File: config.mk
export PLATFORM = ihp-sg13g2
export DESIGN_NAME = mc_ctrl
export DESIGN_NICKNAME = d
export VERILOG_FILES = /design/src/rtl/mc_pkg.sv /design/src/rtl/mc_decode.sv /design/src/rtl/mc_ctrl.sv
export SDC_FILE = /design/constraint.sdc
export NUM_CORES = 1
export LEC_CHECK = 0
export BUFFER_PORTS_ARGS = -buffer_cell sg13g2_buf_4
export CAP_MARGIN = 15
export CORE_MARGIN = 22
export CORE_UTILIZATION = 25
export DETAILED_ROUTE_END_ITERATION = 16
export SYNTH_ARGS = -nofsm -noshare
export SYNTH_HDL_FRONTEND = slang
export SYNTH_SLANG_ARGS = --single-unit
File: constraint.sdc
create_clock -name clk -period 1.6 [get_ports clk]
set_input_delay 0.08 -clock clk [delete_from_list [all_inputs] [get_ports clk]]
set_output_delay 0.08 -clock clk [all_outputs]
set_load 0.02 [all_outputs]
File: src/rtl/mc_pkg.sv
// Shared encodings for the multi-cycle MIPS-subset control unit: FSM states,
// opcode/funct constants, instruction classes and datapath select codes.
package mc_pkg;

    typedef enum logic [2:0] {
        ST_FETCH  = 3'd0,
        ST_DECODE = 3'd1,
        ST_EXEC   = 3'd2,
        ST_MEM    = 3'd3,
        ST_WB     = 3'd4
    } state_t;

    localparam logic [5:0] OP_RTYPE = 6'b000000;
    localparam logic [5:0] OP_ORI   = 6'b001101;
    localparam logic [5:0] OP_LW    = 6'b100011;
    localparam logic [5:0] OP_SW    = 6'b101011;
    localparam logic [5:0] OP_BEQ   = 6'b000100;
    localparam logic [5:0] OP_LUI   = 6'b001111;
    localparam logic [5:0] OP_J     = 6'b000010;
    localparam logic [5:0] FN_ADDU  = 6'b100001;
    localparam logic [5:0] FN_SUBU  = 6'b100011;

    typedef enum logic [3:0] {
        CL_NOP  = 4'd0,
        CL_ADDU = 4'd1,
        CL_SUBU = 4'd2,
        CL_ORI  = 4'd3,
        CL_LW   = 4'd4,
        CL_SW   = 4'd5,
        CL_BEQ  = 4'd6,
        CL_LUI  = 4'd7,
        CL_J    = 4'd8
    } iclass_t;

    localparam logic [1:0] EOP_SIGN   = 2'd0;
    localparam logic [1:0] EOP_ZERO   = 2'd1;
    localparam logic [1:0] EOP_HI16   = 2'd2;
    localparam logic [1:0] EOP_SHL2   = 2'd3;

    localparam logic [1:0] ALU_ADD    = 2'd0;
    localparam logic [1:0] ALU_SUB    = 2'd1;
    localparam logic [1:0] ALU_OR     = 2'd2;
    localparam logic [1:0] ALU_PASSB  = 2'd3;

    localparam logic [1:0] SRCB_RT    = 2'd0;
    localparam logic [1:0] SRCB_FOUR  = 2'd1;
    localparam logic [1:0] SRCB_EXT   = 2'd2;

    localparam logic [1:0] PCS_ALU    = 2'd0;
    localparam logic [1:0] PCS_ALUOUT = 2'd1;
    localparam logic [1:0] PCS_JUMP   = 2'd2;

    // Extender mode chosen in EXEC; MEM/WB keep presenting it so the
    // immediate path stays stable for the whole back half of the instruction.
    function automatic logic [1:0] exec_eop(input iclass_t cls);
        logic [1:0] e;
        case (cls)
            CL_ORI:  e = EOP_ZERO;
            CL_LUI:  e = EOP_HI16;
            default: e = EOP_SIGN;
        endcase
        return e;
    endfunction

endpackage

File: src/rtl/mc_decode.sv
// Combinational instruction decoder: maps opcode/funct to an instruction
// class and flags encodings outside the supported subset.
module mc_decode
    import mc_pkg::*;
(
    input  logic [5:0] op,
    input  logic [5:0] funct,
    output logic [3:0] iclass,
    output logic       illegal
);

    // Opcode/funct lookup; unknown encodings become nop with illegal raised.
    always_comb begin
        iclass  = CL_NOP;
        illegal = 1'b0;
        case (op)
            OP_RTYPE: begin
                case (funct)
                    FN_ADDU: iclass = CL_ADDU;
                    FN_SUBU: iclass = CL_SUBU;
                    default: illegal = 1'b1;
                endcase
            end
            OP_ORI:  iclass = CL_ORI;
            OP_LW:   iclass = CL_LW;
            OP_SW:   iclass = CL_SW;
            OP_BEQ:  iclass = CL_BEQ;
            OP_LUI:  iclass = CL_LUI;
            OP_J:    iclass = CL_J;
            default: illegal = 1'b1;
        endcase
    end

endmodule

File: src/rtl/mc_ctrl.sv
// Multi-cycle control unit: FETCH/DECODE/EXEC/MEM/WB sequencer driving the
// datapath enables and selects, plus a retired-instruction counter.
module mc_ctrl
    import mc_pkg::*;
(
    input  logic        clk,
    input  logic        reset,
    input  logic [5:0]  op,
    input  logic [5:0]  funct,
    input  logic        zero,
    output logic        pc_we,
    output logic        ir_we,
    output logic        reg_we,
    output logic        mem_we,
    output logic [1:0]  eop,
    output logic [1:0]  alu_op,
    output logic        alu_src_a,
    output logic [1:0]  alu_src_b,
    output logic [1:0]  pc_src,
    output logic        reg_dst,
    output logic        wd_sel,
    output logic        instr_done,
    output logic        illegal,
    output logic [31:0] instr_cnt
);

    state_t      state_r;
    state_t      next_s;
    iclass_t     class_r;
    logic [31:0] cnt_r;

    logic [3:0]  dec_class_s;
    logic        dec_illegal_s;

    logic        pc_we_s;
    logic        ir_we_s;
    logic        reg_we_s;
    logic        mem_we_s;
    logic        done_s;
    logic        illegal_s;

    mc_decode u_decode (
        .op      (op),
        .funct   (funct),
        .iclass  (dec_class_s),
        .illegal (dec_illegal_s)
    );

    // State register; reset always restarts at FETCH.
    always_ff @(posedge clk) begin
        if (!reset) begin
            state_r <= ST_FETCH;
        end else begin
            state_r <= next_s;
        end
    end

    // Latch the decoded class at the end of DECODE so later states ignore IR.
    always_ff @(posedge clk) begin
        if (!reset) begin
            class_r <= CL_NOP;
        end else if (state_r == ST_DECODE) begin
            class_r <= iclass_t'(dec_class_s);
        end else begin
            class_r <= class_r;
        end
    end

    // Retired-instruction counter, naturally wrapping at 32 bits.
    always_ff @(posedge clk) begin
        if (!reset) begin
            cnt_r <= 32'd0;
        end else if (done_s) begin
            cnt_r <= cnt_r + 32'd1;
        end else begin
            cnt_r <= cnt_r;
        end
    end

    // Next-state and per-state datapath controls; only DECODE looks at live
    // op/funct and only beq's EXEC looks at zero.
    always_comb begin
        next_s    = state_r;
        pc_we_s   = 1'b0;
        ir_we_s   = 1'b0;
        reg_we_s  = 1'b0;
        mem_we_s  = 1'b0;
        done_s    = 1'b0;
        illegal_s = 1'b0;
        eop       = EOP_SIGN;
        alu_op    = ALU_ADD;
        alu_src_a = 1'b0;
        alu_src_b = SRCB_RT;
        pc_src    = PCS_ALU;
        reg_dst   = 1'b0;
        wd_sel    = 1'b0;
        case (state_r)
            ST_FETCH: begin
                ir_we_s   = 1'b1;
                pc_we_s   = 1'b1;
                alu_src_b = SRCB_FOUR;
                next_s    = ST_DECODE;
            end
            ST_DECODE: begin
                alu_src_b = SRCB_EXT;
                eop       = EOP_SHL2;
                if (dec_illegal_s) begin
                    illegal_s = 1'b1;
                    done_s    = 1'b1;
                    next_s    = ST_FETCH;
                end else if (iclass_t'(dec_class_s) == CL_J) begin
                    pc_we_s   = 1'b1;
                    pc_src    = PCS_JUMP;
                    done_s    = 1'b1;
                    next_s    = ST_FETCH;
                end else begin
                    next_s    = ST_EXEC;
                end
            end
            ST_EXEC: begin
                eop    = exec_eop(class_r);
                next_s = ST_WB;
                case (class_r)
                    CL_ADDU: begin
                        alu_src_a = 1'b1;
                    end
                    CL_SUBU: begin
                        alu_src_a = 1'b1;
                        alu_op    = ALU_SUB;
                    end
                    CL_ORI: begin
                        alu_src_a = 1'b1;
                        alu_src_b = SRCB_EXT;
                        alu_op    = ALU_OR;
                    end
                    CL_LUI: begin
                        alu_src_b = SRCB_EXT;
                        alu_op    = ALU_PASSB;
                    end
                    CL_LW, CL_SW: begin
                        alu_src_a = 1'b1;
                        alu_src_b = SRCB_EXT;
                        next_s    = ST_MEM;
                    end
                    CL_BEQ: begin
                        alu_src_a = 1'b1;
                        alu_op    = ALU_SUB;
                        pc_src    = PCS_ALUOUT;
                        pc_we_s   = zero;
                        done_s    = 1'b1;
                        next_s    = ST_FETCH;
                    end
                    default: next_s = ST_FETCH;
                endcase
            end
            ST_MEM: begin
                eop = exec_eop(class_r);
                if (class_r == CL_LW) begin
                    next_s = ST_WB;
                end else if (class_r == CL_SW) begin
                    mem_we_s = 1'b1;
                    done_s   = 1'b1;
                    next_s   = ST_FETCH;
                end else begin
                    next_s = ST_FETCH;
                end
            end
            ST_WB: begin
                eop      = exec_eop(class_r);
                reg_we_s = 1'b1;
                done_s   = 1'b1;
                next_s   = ST_FETCH;
                if (class_r == CL_ADDU || class_r == CL_SUBU) begin
                    reg_dst = 1'b1;
                end else begin
                    reg_dst = 1'b0;
                end
                if (class_r == CL_LW) begin
                    wd_sel = 1'b1;
                end else begin
                    wd_sel = 1'b0;
                end
            end
            default: next_s = ST_FETCH;
        endcase
    end

    // Write enables and pulses are suppressed while reset is held low.
    assign pc_we      = reset & pc_we_s;
    assign ir_we      = reset & ir_we_s;
    assign reg_we     = reset & reg_we_s;
    assign mem_we     = reset & mem_we_s;
    assign instr_done = reset & done_s;
    assign illegal    = reset & illegal_s;
    assign instr_cnt  = cnt_r;

endmodule

==> results of run 1 <==
## metrics by stage
stage,setup WS [ns],utilization (%),hold WS (ns)
2_1_floorplan,0.2276,-,0.1617
3_3_place_gp,0.1446,32.48,0.3091
3_5_place_dp,0.1364,32.48,0.3087
4_1_cts,0.08488,33.24,0.06182
5_1_grt,-0.006941,33.30,0.05006
6_report,0.1633,33.30,0.07062
## final timing paths
check                                    from       endpoint  slack (ns)  cells after the start
worst max-delay path               state_r[2]     instr_done        0.16                      8
worst max register to register   instr_cnt[2]  instr_cnt[16]        0.18                      6
worst min register to register  instr_cnt[31]  instr_cnt[31]        0.32                      2
worst min-delay path                 funct[1]     class_r[1]        0.07                      3
## per-layer routing
layer   up-vias  global-route usage [%]  share of wire [%]  wire, um
Metal5        -                       0               0.20        20
Metal4        3                       0                2.6       270
Metal3       63                   6.651                 43      4360
Metal2     1149                   11.23                 55      5600
Metal1     1377                       -                  -         -
## registers in the layout, summed over array words and instances (netlist names)
signal	cells
instr_cnt	32
class_r	4
state_r	3
## final cells by class
| class | instances | area, um^2 |
|---|---|---|
| Sequential cell | 39 | 1912 |
| Tie cell | 39 | 283.0 |
| Inverter | 7 | 39.92 |
| Clock buffer | 9 | 130.6 |
| Clock inverter | 1 | 5.443 |
| Fill cell | 1218 | 12030 |
| Multi-Input combinational cell | 249 | 2468 |
| Timing Repair Buffer | 94 | 1167 |
## power groups by stage
stage / sequential, W / clock (W) / combinational (W)
floorplan: 0.00135 / 0 / 0.0000937
CTS: 0.00133 / 0.000465 / 0.000174
global route: 0.00133 / 0.000500 / 0.000193
finish: 0.00133 / 0.000436 / 0.000175
global placement: 0.00135 / 0 / 0.000170
detailed placement: 0.00135 / 0 / 0.000174
## logic make-up after synthesis
logic type	share of synthesized area, %
AOI/OAI and AO/OA	16.44
xor gates and xnor gates	0.3117
buffers and inverters	5.843
DFF	41.02
muxes	1.169
other	0.1558
and+or+nand+nor	35.06
## repair_timing
item,4_1_cts,5_1_grt
resized for setup,0,2
setup endpoints to repair,0,1
setup buffers,0,1
## cell usage after synthesis
cell type and instances:
a21o_1 1, a21oi_1 39, a221oi_1 1, a22oi_1 2, and2_1 14, and2_2 3, and3_1 5, and3_2 1
and4_1 4, and4_2 1, buf_1 8, buf_2 10, buf_4 1, buf_8 3, dfrbpq_1 39, inv_1 7
mux2_1 3, nand2_1 18, nand2b_1 5, nand3_1 19, nand3b_1 2, nand4_1 11, nor2_1 17, nor2b_1 10
nor2b_2 3, nor3_1 14, nor3_2 1, nor4_1 4, nor4_2 1, o21ai_1 40, or2_1 1, or3_1 26
or4_1 2, tiehi 1, xnor2_1 1
## worst min-delay path, stage by stage
cell and delay (ns):
buf_4 0.06, a21oi_1 0.07, a21oi_1 0.06
==> impl.org, run 1 <==
** Pwr
- Power spread over the standard cell area amounts to 323.4 nW/um^2.
- Cell internal power was estimated by the tool at 0.001608 W.
- Switching share of power :: 17.18%
- Leakage dissipation :: 775.0 nW
- The completed layout was analyzed and its total power is 0.001942 W.
- Worst vdd rail ir drop :: 6506 uV
- The share of total power dissipated in combinational logic is 9.0%.
- In this run, the clock network consumes 22.4% of the power.
- Registers are responsible for 68.6% of the overall power.
- Total net switching power :: 0.0003338 W

** Logic synthesis
- For this run, the number of Yosys warnings is 1.
- The synthesized netlist contains 35 unique library cells.
- After synthesis, the cell types taking the most area are dfrbpq_1 (41%), o21ai_1 (7.8%), a21oi_1 (7.6%).
- Post-synthesis sequential area ratio :: 41.02%
- Summed over all instances, the cell type with the most area after synthesis is dfrbpq_1.
- Synthesis produced 318 cells.
- The share of synthesized area in the top cell type comes to 41.02%.
- In this run the cell area of the synthesized design comes to 4658 um^2.
- Synth Register Bits :: 39
- After synthesis, the mean cell area works out to 14.65 um^2.

** Global routing
- Vias in the first global route :: 2538
- Antenna violations before repair :: 0
- Global-route wire length before repair :: 16.34 mm
- Across every metal layer, demand over resource in global routing totals 4.336%.
- Entering global routing, the biggest net connects 9 pins.
- GRT overflow :: 0

** Final layout
- Growth of design area from synthesis to finish :: 28.94%
- Final layout net count :: 454
- Final Cell Area :: 6006 um^2
- Leaving out fill and tap cells, the most frequent cell in the layout is buf_4.
- Excluding fillers, the count of instances in the completed layout stands at 438.
- In the layout the commonest cells are buf_4 (73), o21ai_1 (40), a21oi_1 (39), tiehi (39), dfrbpq_1 (38).
- Fraction of final layout cells with drive strength greater than 1 :: 20.09%
- Diode count :: 0

** Clocking
- TritonCTS clock tree :: done
- Count of clock tree sinks :: 39
- Clock Root Buffer :: buf_4
- After clock tree synthesis, the flow added hold-fix buffers numbering 0.
- In this run, CTS created clock tree buffers numbering 9.
- Clock Path Buffers :: 2
- Clock transition time at the flip-flop clock pins of the worst setup and hold paths :: 0.04 ns
- The H-tree generated during clock tree synthesis spans 3 levels.
- Clk Latency, worst-skew pair :: 0.23 ns

** Setup path
- The worst setup path is launched from a flip-flop.
- The cell family contributing the most delay on the critical path is buffers and inverters.
- The largest single stage delay on the critical path is 0.23 ns.
- Worst Path Required :: 1.52 ns
- Number of buffers and inverters on the critical path :: 4
- Cells along the critical path :: inv_2 -> nand2_1 -> nor2_1 -> a221oi_1 -> buf_8 -> buf_1 -> nor2_1 -> buf_4
- Endpoint type of the worst setup path :: primary output
- Counting stages on the worst path, the most repeated cell is nor2_1.
- Highest net fanout along the worst path :: 8
- Data arrives at the worst endpoint at 1.36 ns.
- Worst Setup Path Type :: reg2out
- The slowest stage of the critical path is the dfrbpq_1 cell.

** Timing
- Setup violations remaining at the end of the flow were counted as 0.
- The number of max-fanout violations in the final report came to 0.
- Crit path time final :: 1.437 ns
- Setup total negative slack on the finished layout was measured at 0 ns.
- The final hold violation count is 0.
- The clock arrives with 0.006372 ns of skew.
- In the finished design, the share of the clock period the worst path needs comes to 89.79%.
- Transition time at the pin with the least slew margin :: 0.2354 ns
- Derived from the worst setup path, the maximum achievable clock frequency is 696.1 MHz.
- In this run the tightest slew margin relative to its limit is 90.61%.
- The max-slew violation count was 0.

** Placement
- The number of placed instances, taps included, is 427.
- During placement, the flow inserted port buffers numbering 63.
- Final weighted congestion of routability-driven global placement :: 0.5260
- In this run the cell area measured after placement is 5859 um^2.
- HPWL after detailed placement :: 8.278 mm

** Drt
- The first TritonRoute pass finished after 4 iterations.
- Summed over all layers, the routed wires come to 10.25 mm.
- For this block, the initial DRC count from the detailed router was 144.
- Using the TritonRoute via totals, the vias-per-cell ratio works out to 5.918.
- Summing over every cut layer, the via total after detailed routing is 2592.
- Average wire length per cell after detail routing :: 23.40 um
- Routed Antenna Nets :: 0
- Remaining DRCs :: 0

** Floorplanning
- Tap cell count :: 0
- For this configuration, the core starts out at a cell density of 25.82%.
- Die X :: 180.5 um
- The die is 180.5 um tall.
- Number of core rows :: 35
- During I/O placement, the number of pins put on the boundary was 64.
- The die covers 32580 um^2.
- Core area :: 18040 um^2

** Job
- The tool flagged a number of max-cap violations equal to 0.

** Outcome
- Result of the run :: complete, no violations

** Min path
- In this run the worst hold path is classified as in2reg.
Power figures use the tool's default switching activity.
==> run 2, diff against run 1 <==
==> constraint.sdc (replaced) <==
create_clock -name clk -period 1.69 [get_ports clk]
set_input_delay 0.0845 -clock clk [delete_from_list [all_inputs] [get_ports clk]]
set_output_delay 0.0845 -clock clk [all_outputs]
set_load 0.02 [all_outputs]
==> run 2 against run 1 <==
Net effect: register-to-register slack got worse by 0.03 ns; total power down 5.3%; flip-flop and latch count unchanged; global-route usage up 0.21 points; design area up 0.45%; non-clock buffer count rose by 1; first-iteration DRC count up 0.69%; sequential share of layout area decreased by 0.14 points; clock-buffer cell count did not move.
==> impl.org, run 2 (synthesis results as in run 1) <==
** Drt
- Average wire length per cell after detail routing :: 24.20 um
- For this run, design rule violations remaining after detail routing come to 0.
- For this run, the detailed router's first-pass iteration total came to 4.
- Iteration-0 DRC count of the detailed router :: 145
- The routed layout has 2590 vias.
- Routed Antenna Nets :: 0
- After detailed routing, the total wire length is 10.62 mm.
- Using the TritonRoute via totals, the vias-per-cell ratio works out to 5.900.

** Floorplanning
- The die covers 32580 um^2.
- The floorplan step set the die height to 180.5 um.
- Row generation in the floorplan step produced 35 rows.
- The floorplan step set the die width to 180.5 um.
- Tap cell count :: 0
- Top-Level Pins :: 64
- For this configuration, the core starts out at a cell density of 25.82%.
- In this run the standard cell core region covers 18040 um^2.

** Timing
- The max-slew violation count came to 0.
- Final hold slack :: 0.07106 ns
- Unrepaired setup endpoints after global routing :: no
- Worst setup skew after layout :: 0.004734 ns
- Derived from the worst setup path, the maximum achievable clock frequency is 648.8 MHz.
- In the final timing run, aggregate negative setup slack is 0 ns.
- Max-fanout violation count :: 0
- In this run the tightest slew margin relative to its limit is 90.60%.
- Of the available clock period, the critical path in the final layout requires 91.20%.
- The worst path in the final design needs a cycle of 1.541 ns, including I/O delays and setup.
- Count of endpoints failing hold in the final timing report :: 0
- For the pin with the worst max-slew slack, the measured transition is 0.2356 ns.
- Setup violations remaining at the end of the flow were counted as 0.

** Pwr
- Total net switching power :: 0.0003135 W
- In this run switching power makes up 17.04% of total power.
- The share of total power dissipated in the clock network is 22.2%.
- The share of total power dissipated in sequential elements is 68.5%.
- Worst vdd rail ir drop :: 2614 uV
- Total power density per cell area :: 305.0 nW/um^2
- Summed over all cells, the static leakage comes to 775.0 nW.
- Internal power comes to 0.001526 W.
- Of the total power, combinational logic draws 9.4%.

** Placement
- Routability-driven placement finished with a final weighted congestion of 0.5287.
- Buffers placed on the I/O ports in this run total 63.
- The wire-length estimate of the detail-placed layout is 8.681 mm.

** Clocking
- Clk Latency, worst-skew pair :: 0.23 ns
- Clock tree synthesis inserted a total of 9 buffers.
- The tree is rooted in a buf_4.
- The clock net in this run drives a total of 39 sinks.
- The H-tree generated during clock tree synthesis spans 3 levels.
- Clock transition time at the flip-flop clock pins of the worst setup and hold paths :: 0.04 ns
- TritonCTS built the clock tree.
- Counting along the longest clock path gives a buffer depth of 2.

** Setup path
- In this run the number of cells on the critical path is 10.
- The worst register-to-register path has a setup slack of 0.15 ns.
- STA puts the critical path data arrival time at 1.64 ns.
- Terminus of the critical flop-to-flop path :: instr_cnt[16]
- Endpoint type of the worst setup path :: flip-flop
- Worst setup path startpoint :: state_r[0]
- Cells along the critical path :: nor2b_2 -> nand2_2 -> a21oi_1 -> a221oi_1 -> buf_8 -> buf_8 -> buf_2 -> buf_2 -> or4_1 -> a21oi_1
- Highest net fanout along the worst path :: 8
- Together, buffers and inverters on the worst path number 4.
- At the worst endpoint, the required time is 1.79 ns.
- FF-to-FF Start :: state_r[0]
- On the critical path, the stage with the largest delay is an instance of dfrbpq_1.
- Largest delay contributor family on the critical path :: simple AND/OR/NAND/NOR gates
- The setup path with the least slack is of type reg2reg.
- Longest individual stage delay on the worst path :: 0.22 ns
- The number of cells on the worst reg-to-reg path is 10.
- The worst setup path is launched from a flip-flop.
- The most critical setup path has its endpoint at instr_cnt[16].

** Final layout
- The top cell types in the final layout, fill and taps aside, are buf_4 (72), o21ai_1 (40), a21oi_1 (39), tiehi (39), dfrbpq_1 (38).
- Of the cells placed in the final design, the portion with a size suffix greater than 1 is 21.18%.
- Compared with the post-synthesis result, the final layout area differs by 29.53%.
- Counting the fill cells in the layout gives 1216.
- The library cell used most frequently in the layout, excluding fill and tap cells, is buf_4.
- The register with the most flip-flops in the layout has 32 of them.
- Diode count :: 0
- Final layout net count :: 455

** Outcome
- Result of the run :: complete, no violations

** Global routing
- For this run, global-route usage on Metal3 was measured as 7.007%.
- The number of antenna violations at the first check in global routing was 0.
- Combined global-route utilization of all metal layers :: 4.542%
- Grt peak-use layer :: Metal2
- Metal4 capacity usage during global routing :: 0%
- The number of global-route vias before repair was 2662.
- Global routing Metal2 resource utilization :: 11.71%
- For this run the aggregate overflow at the end of global routing stands at 0.
- Pin count of the biggest net entering global routing :: 9
- Global-route wire length before repair :: 17.27 mm

** Min path
- The min-delay analysis places its worst path in the category in2reg.

** Job
- Max-cap violation count :: 0
[run 2: area by class of cell]
cell class | count | area (um^2) | area share, %
Sequential cell | 39 | 1912 | 31.70
Clock inverter | 1 | 5.443 | 0.09023
Clock buffer | 9 | 130.6 | 2.165
Tie cell | 39 | 283.0 | 4.692
Inverter | 7 | 39.92 | 0.6617
Multi-Input combinational cell | 249 | 2471 | 40.96
Timing Repair Buffer | 95 | 1190 | 19.73
[run 2: worst min path at each step]
stage | startpoint | end | slack, ns | depth (start not counted)
5_1_grt | funct[1] | class_r[1] | 0.08 | 3
4_1_cts | funct[1] | class_r[1] | 0.05 | 3
6_report | funct[1] | class_r[1] | 0.07 | 3
3_5_place_dp | funct[1] | class_r[1] | 0.30 | 3
3_3_place_gp | funct[1] | class_r[1] | 0.30 | 3
2_1_floorplan | reset | state_r[0] | 0.17 | 2
[run 2: power by group through the flow]
stage          combinational, W  clock, W  sequential [W]
2_1_floorplan         0.0000887         0         0.00128
3_3_place_gp           0.000165         0         0.00128
3_5_place_dp           0.000169         0         0.00128
4_1_cts                0.000169  0.000426         0.00126
5_1_grt                0.000190  0.000461         0.00126
6_report               0.000172  0.000408         0.00126
[run 2: timing repair]
item                                   in CTS  in global routing
setup buffers                               0                  2
resized for setup                           0                  5
setup endpoints to repair                   0                 12
endpoints found under the hold margin       0                  0
hold buffers                                0                  0
[run 2: worst reg2reg max path, delay by kind of cell, from the launching register on]
family	cells	stage delay (ns)
compound gates	3	0.31
buf+inv	4	0.41
flops	1	0.22
simple gates	3	0.47
[run 2: metal layers]
metal	wire [um]	share of wire, %	up-vias
Metal1	-	-	1378
Metal2	5960	56	1180
Metal3	4531	43	32
Metal4	131	1.2	0
Metal5	0	0	-
[run 2: metrics by stage]
stage          worst slack (ns)  instances  area, um^2  power (W)  util [%]
2_1_floorplan            0.3176        356        4933   0.001364         -
3_3_place_gp             0.2452        426        5864   0.001441     32.52
3_5_place_dp            0.03724        427        5871   0.001444     32.56
4_1_cts                 0.01408        437        6007   0.001854     33.31
5_1_grt                 0.03369        439        6033   0.001910     33.45
6_report                 0.1487        439        6033   0.001840     33.45
==> run 3, diff against run 2 <==
--- a/config.mk
+++ b/config.mk
@@ -12,4 +12,5 @@
 export DETAILED_ROUTE_END_ITERATION = 16
 export SYNTH_ARGS = -nofsm -noshare
 export SYNTH_HDL_FRONTEND = slang
+export SYNTH_HIERARCHICAL = 1
 export SYNTH_SLANG_ARGS = --single-unit
==> run 3 against run 2 <==
Net effect: routed wire length decreased by 7.9%; die area is essentially flat; clock skew increased by 0.00088 ns; area after synthesis fell by 0.12%; core utilization fell by 0.29 points; worst hold slack gained 0.052 ns; clock power is essentially flat; final cell count down 2.7%; global-route usage decreased by 0.40 points; maximum frequency decreased by 1.5%; critical path type is now in2out; critical endpoint is now instr_done; highest routed layer unchanged.
==> impl.org, run 3 <==
** Timing
- Count of endpoints failing hold in the final timing report :: 0
- Static timing analysis puts the maximum clock frequency at 639.2 MHz.
- Finish-stage setup viols :: 0
- Worst setup skew after layout :: 0.005616 ns
- Transition time at the pin with the least slew margin :: 0.2215 ns
- The number of max-fanout violations in the final report was 0.
- Max-slew violations :: 0
- Adding up every negative setup slack in the final design gives 0 ns.
- In the finished design, the share of the clock period the worst path needs comes to 92.57%.
- Crit path time final :: 1.564 ns
- Unrepaired setup endpoints after global routing :: no
- Measured against its own limit, the worst slew margin works out to 91.17%.

** Clocking
- TritonCTS clock tree :: done
- The later pin in the worst-skew pair is clocked with a latency of 0.23 ns.
- After clock tree synthesis, the clock-pin slew on the worst setup and hold paths is 0.04 ns.
- Clock buffers created by TritonCTS :: 9
- Count of clock tree sinks :: 39
- In this run the number of H-tree levels came out at 3.
- Total of hold buffers inserted after clock tree synthesis :: 0
- Clock Path Buffers :: 2
- The tree is rooted in a buf_4.
- Count of instances resized after the clock tree is built :: 0
- In this run the post-CTS setup repair buffer count came out at 0.

** Logic synthesis
- Share of synthesized area spent on multiplexers :: 5.850%
- Summing the areas of all compound-gate instances in the mapped netlist gives 9.905% of the synthesized area.
- The most common cell in the synthesized netlist is dfrbpq_1.
- By area, the combinational part of the netlist is dominated by simple AND/OR/NAND/NOR gates.
- Area of the mapped netlist :: 4652 um^2
- Parity-gate share of the synthesized area counting xor and xnor cells :: 2.184%
- Most frequent cells after synthesis :: dfrbpq_1 (39), nor2_1 (34), and2_1 (27)
- The synthesized design devotes to its leading area cell type 41.07% of total area.
- Post-synthesis sequential area ratio :: 41.07%
- The biggest area contributor in the post-synthesis netlist is dfrbpq_1.
- By area the synthesized netlist is led by dfrbpq_1 (41%), mux2_1 (5.9%), nor2_1 (5.3%).
- Mean area per synthesized cell :: 15.01 um^2
- Gate Count Post-Synth :: 310
- Among all flip-flop cells after synthesis, the most frequent one is dfrbpq_1.
- The Yosys step of the flow raised 4 warnings.
- Synthesis inferred 39 register bits.
- Synthesis instantiated 35 different standard cells from the library.
- Synthesized-area fraction occupied by and/or/nand/nor cells :: 35.37%

** Final layout
- Final Cell Area :: 5980 um^2
- Commonest non-fill, non-tap cell in the layout :: buf_4
- Once layout is complete, the utilization of the core stands at 33.16%.
- Fill count :: 1222
- The final layout contains 443 nets.
- The register with the most flip-flops in the layout has 32 of them.
- The number of antenna diodes in the final layout is 0.
- Of the cells placed in the final design, the portion with a size suffix greater than 1 is 20.37%.
- Growth of design area from synthesis to finish :: 28.55%
- Most used cells in the layout excluding fill and tap cells :: buf_4 (74), tiehi (39), dfrbpq_1 (38)

** Floorplanning
- Number of core rows :: 35
- Die X :: 180.4 um
- During tapcell insertion the tool placed 0 well taps.
- DIE AREA :: 32550 um^2
- The initial utilization of the core area, before any placement, comes to 25.79%.
- Core area :: 18040 um^2
- Top-Level Pins :: 64
- Measured along the y axis, the die boundary spans 180.4 um.

** Placement
- Routability-driven placement finished with a final weighted congestion of 0.5235.
- Count of input and output buffers :: 63
- Detailed placement ended at an HPWL of 8.082 mm.
- Post-place instance area :: 5837 um^2

** Pwr
- The worst-case IR drop observed on VDD is 2222 uV.
- Leakage dissipation :: 775.5 nW
- In this run the power density over the cells is 303.0 nW/um^2.

** Global routing
- Antenna violations before repair :: 0
- The number of global-route vias before repair was 2442.
- Entering global routing, the biggest net connects 9 pins.
- Combined global-route utilization of all metal layers :: 4.145%
- The total overflow left after global routing is 0.
- The first global-routing pass estimated 15.55 mm of wire.

** Drt
- In this run the remaining antenna-violating nets after routing total 0.
- The first routing iteration left 93 violations.
- Via density per instance :: 5.574
- Total via count after detailed routing :: 2380
- In the routed design, unresolved DRC markers number 0.
- Routed wire length :: 9.784 mm
- The first detailed-routing pass took 4 iterations.
- Average wire length per cell after detail routing :: 22.91 um

** Min path
- Number of cells on the worst hold path :: 4
- The path with the worst hold slack has its endpoint at class_r[2].
- Min-Delay Path Class :: in2reg
- Worst Hold Launch :: op[4]

** Setup path
- Highest net fanout along the worst path :: 8
- The worst register-to-register path begins at instr_cnt[10].
- Worst Setup Path Type :: in2out
- In this run the critical register-to-register path is captured at instr_cnt[18].
- For the worst setup path, the data arrival time is 1.48 ns.
- Endpoint type of the worst setup path :: primary output
- Slack of the worst reg-to-reg path :: 0.19 ns
- Cell count of the worst reg-to-reg path :: 7
- Crit start category :: primary input
- STA puts the critical path data required time at 1.61 ns.

** Outcome
- The run finished with clean final reports.

** Job
- Max-cap violation count :: 0
[run 3: cells by family (layout without fill, tap and decap cells)]
group,after synthesis,in the layout
AND/OR/NAND/NOR,173,173
flip-flops,39,39
multiplexers,15,15
buffers and inverters,27,106
XOR/XNOR,7,7
AO/OA/AOI/OAI,48,48
other,1,39
[run 3: area by class of cell]
class                           instances  area (um^2)  area share [%]
Sequential cell                        39         1912           31.98
Inverter                               10        54.43          0.9102
Multi-Input combinational cell        243         2480           41.47
Clock buffer                            9        130.6           2.184
Tie cell                               39        283.0           4.733
Timing Repair Buffer                   86         1114           18.63
Clock inverter                          1        5.443         0.09102
[run 3: where the power goes]
part | internal, W | switching (W) | total, W
clock network | 0.000197 | 0.000209 | 0.000407
registers | 0.00125 | 0.00000641 | 0.00126
logic | 0.0000624 | 0.0000822 | 0.000145
total | 0.00151 | 0.000298 | 0.00181
[run 3: worst max path at each step]
| stage | from | endpoint | slack (ns) | cells past startpoint |
|---|---|---|---|---|
| after floorplan | op[1] | instr_cnt[29] | 0.23 | 11 |
| after global placement | op[5] | instr_cnt[3] | 0.07 | 12 |
| after detailed placement | op[5] | instr_cnt[3] | 0.04 | 12 |
| after CTS | op[5] | instr_done | 0.09 | 12 |
| after global routing | op[5] | instr_done | 0.002 | 12 |
| final | op[5] | instr_done | 0.13 | 12 |
[run 3: worst max-delay path: stages]
cell and delay (ns):
buf_4 0.07, or4_1 0.23, nor3_2 0.11, nor2b_1 0.13
a21o_1 0.12, nor4_1 0.06, o21ai_1 0.14, buf_8 0.11
and2_1 0.15, buf_4 0.15, nor2_1 0.04, buf_4 0.09
[run 3: per-layer routing]
layer / vias to the layer above / track usage [%] / routed length [um]
Metal1: 1298 / - / -
Metal2: 1048 / 10.63 / 5424
Metal3: 34 / 6.441 / 4237
Metal4: 0 / 0 / 122
Metal5: - / 0 / 0
[run 3: metrics by stage]
stage,total power (W),instances,setup slack [ns],hold WS (ns)
global placement,0.001416,417,0.07382,0.3174
detailed placement,0.001420,417,0.04158,0.3256
CTS,0.001832,427,0.09017,0.1101
global route,0.001879,427,0.002360,0.1152
finish,0.001812,427,0.1256,0.1230
floorplan,0.001356,348,0.2309,0.2288
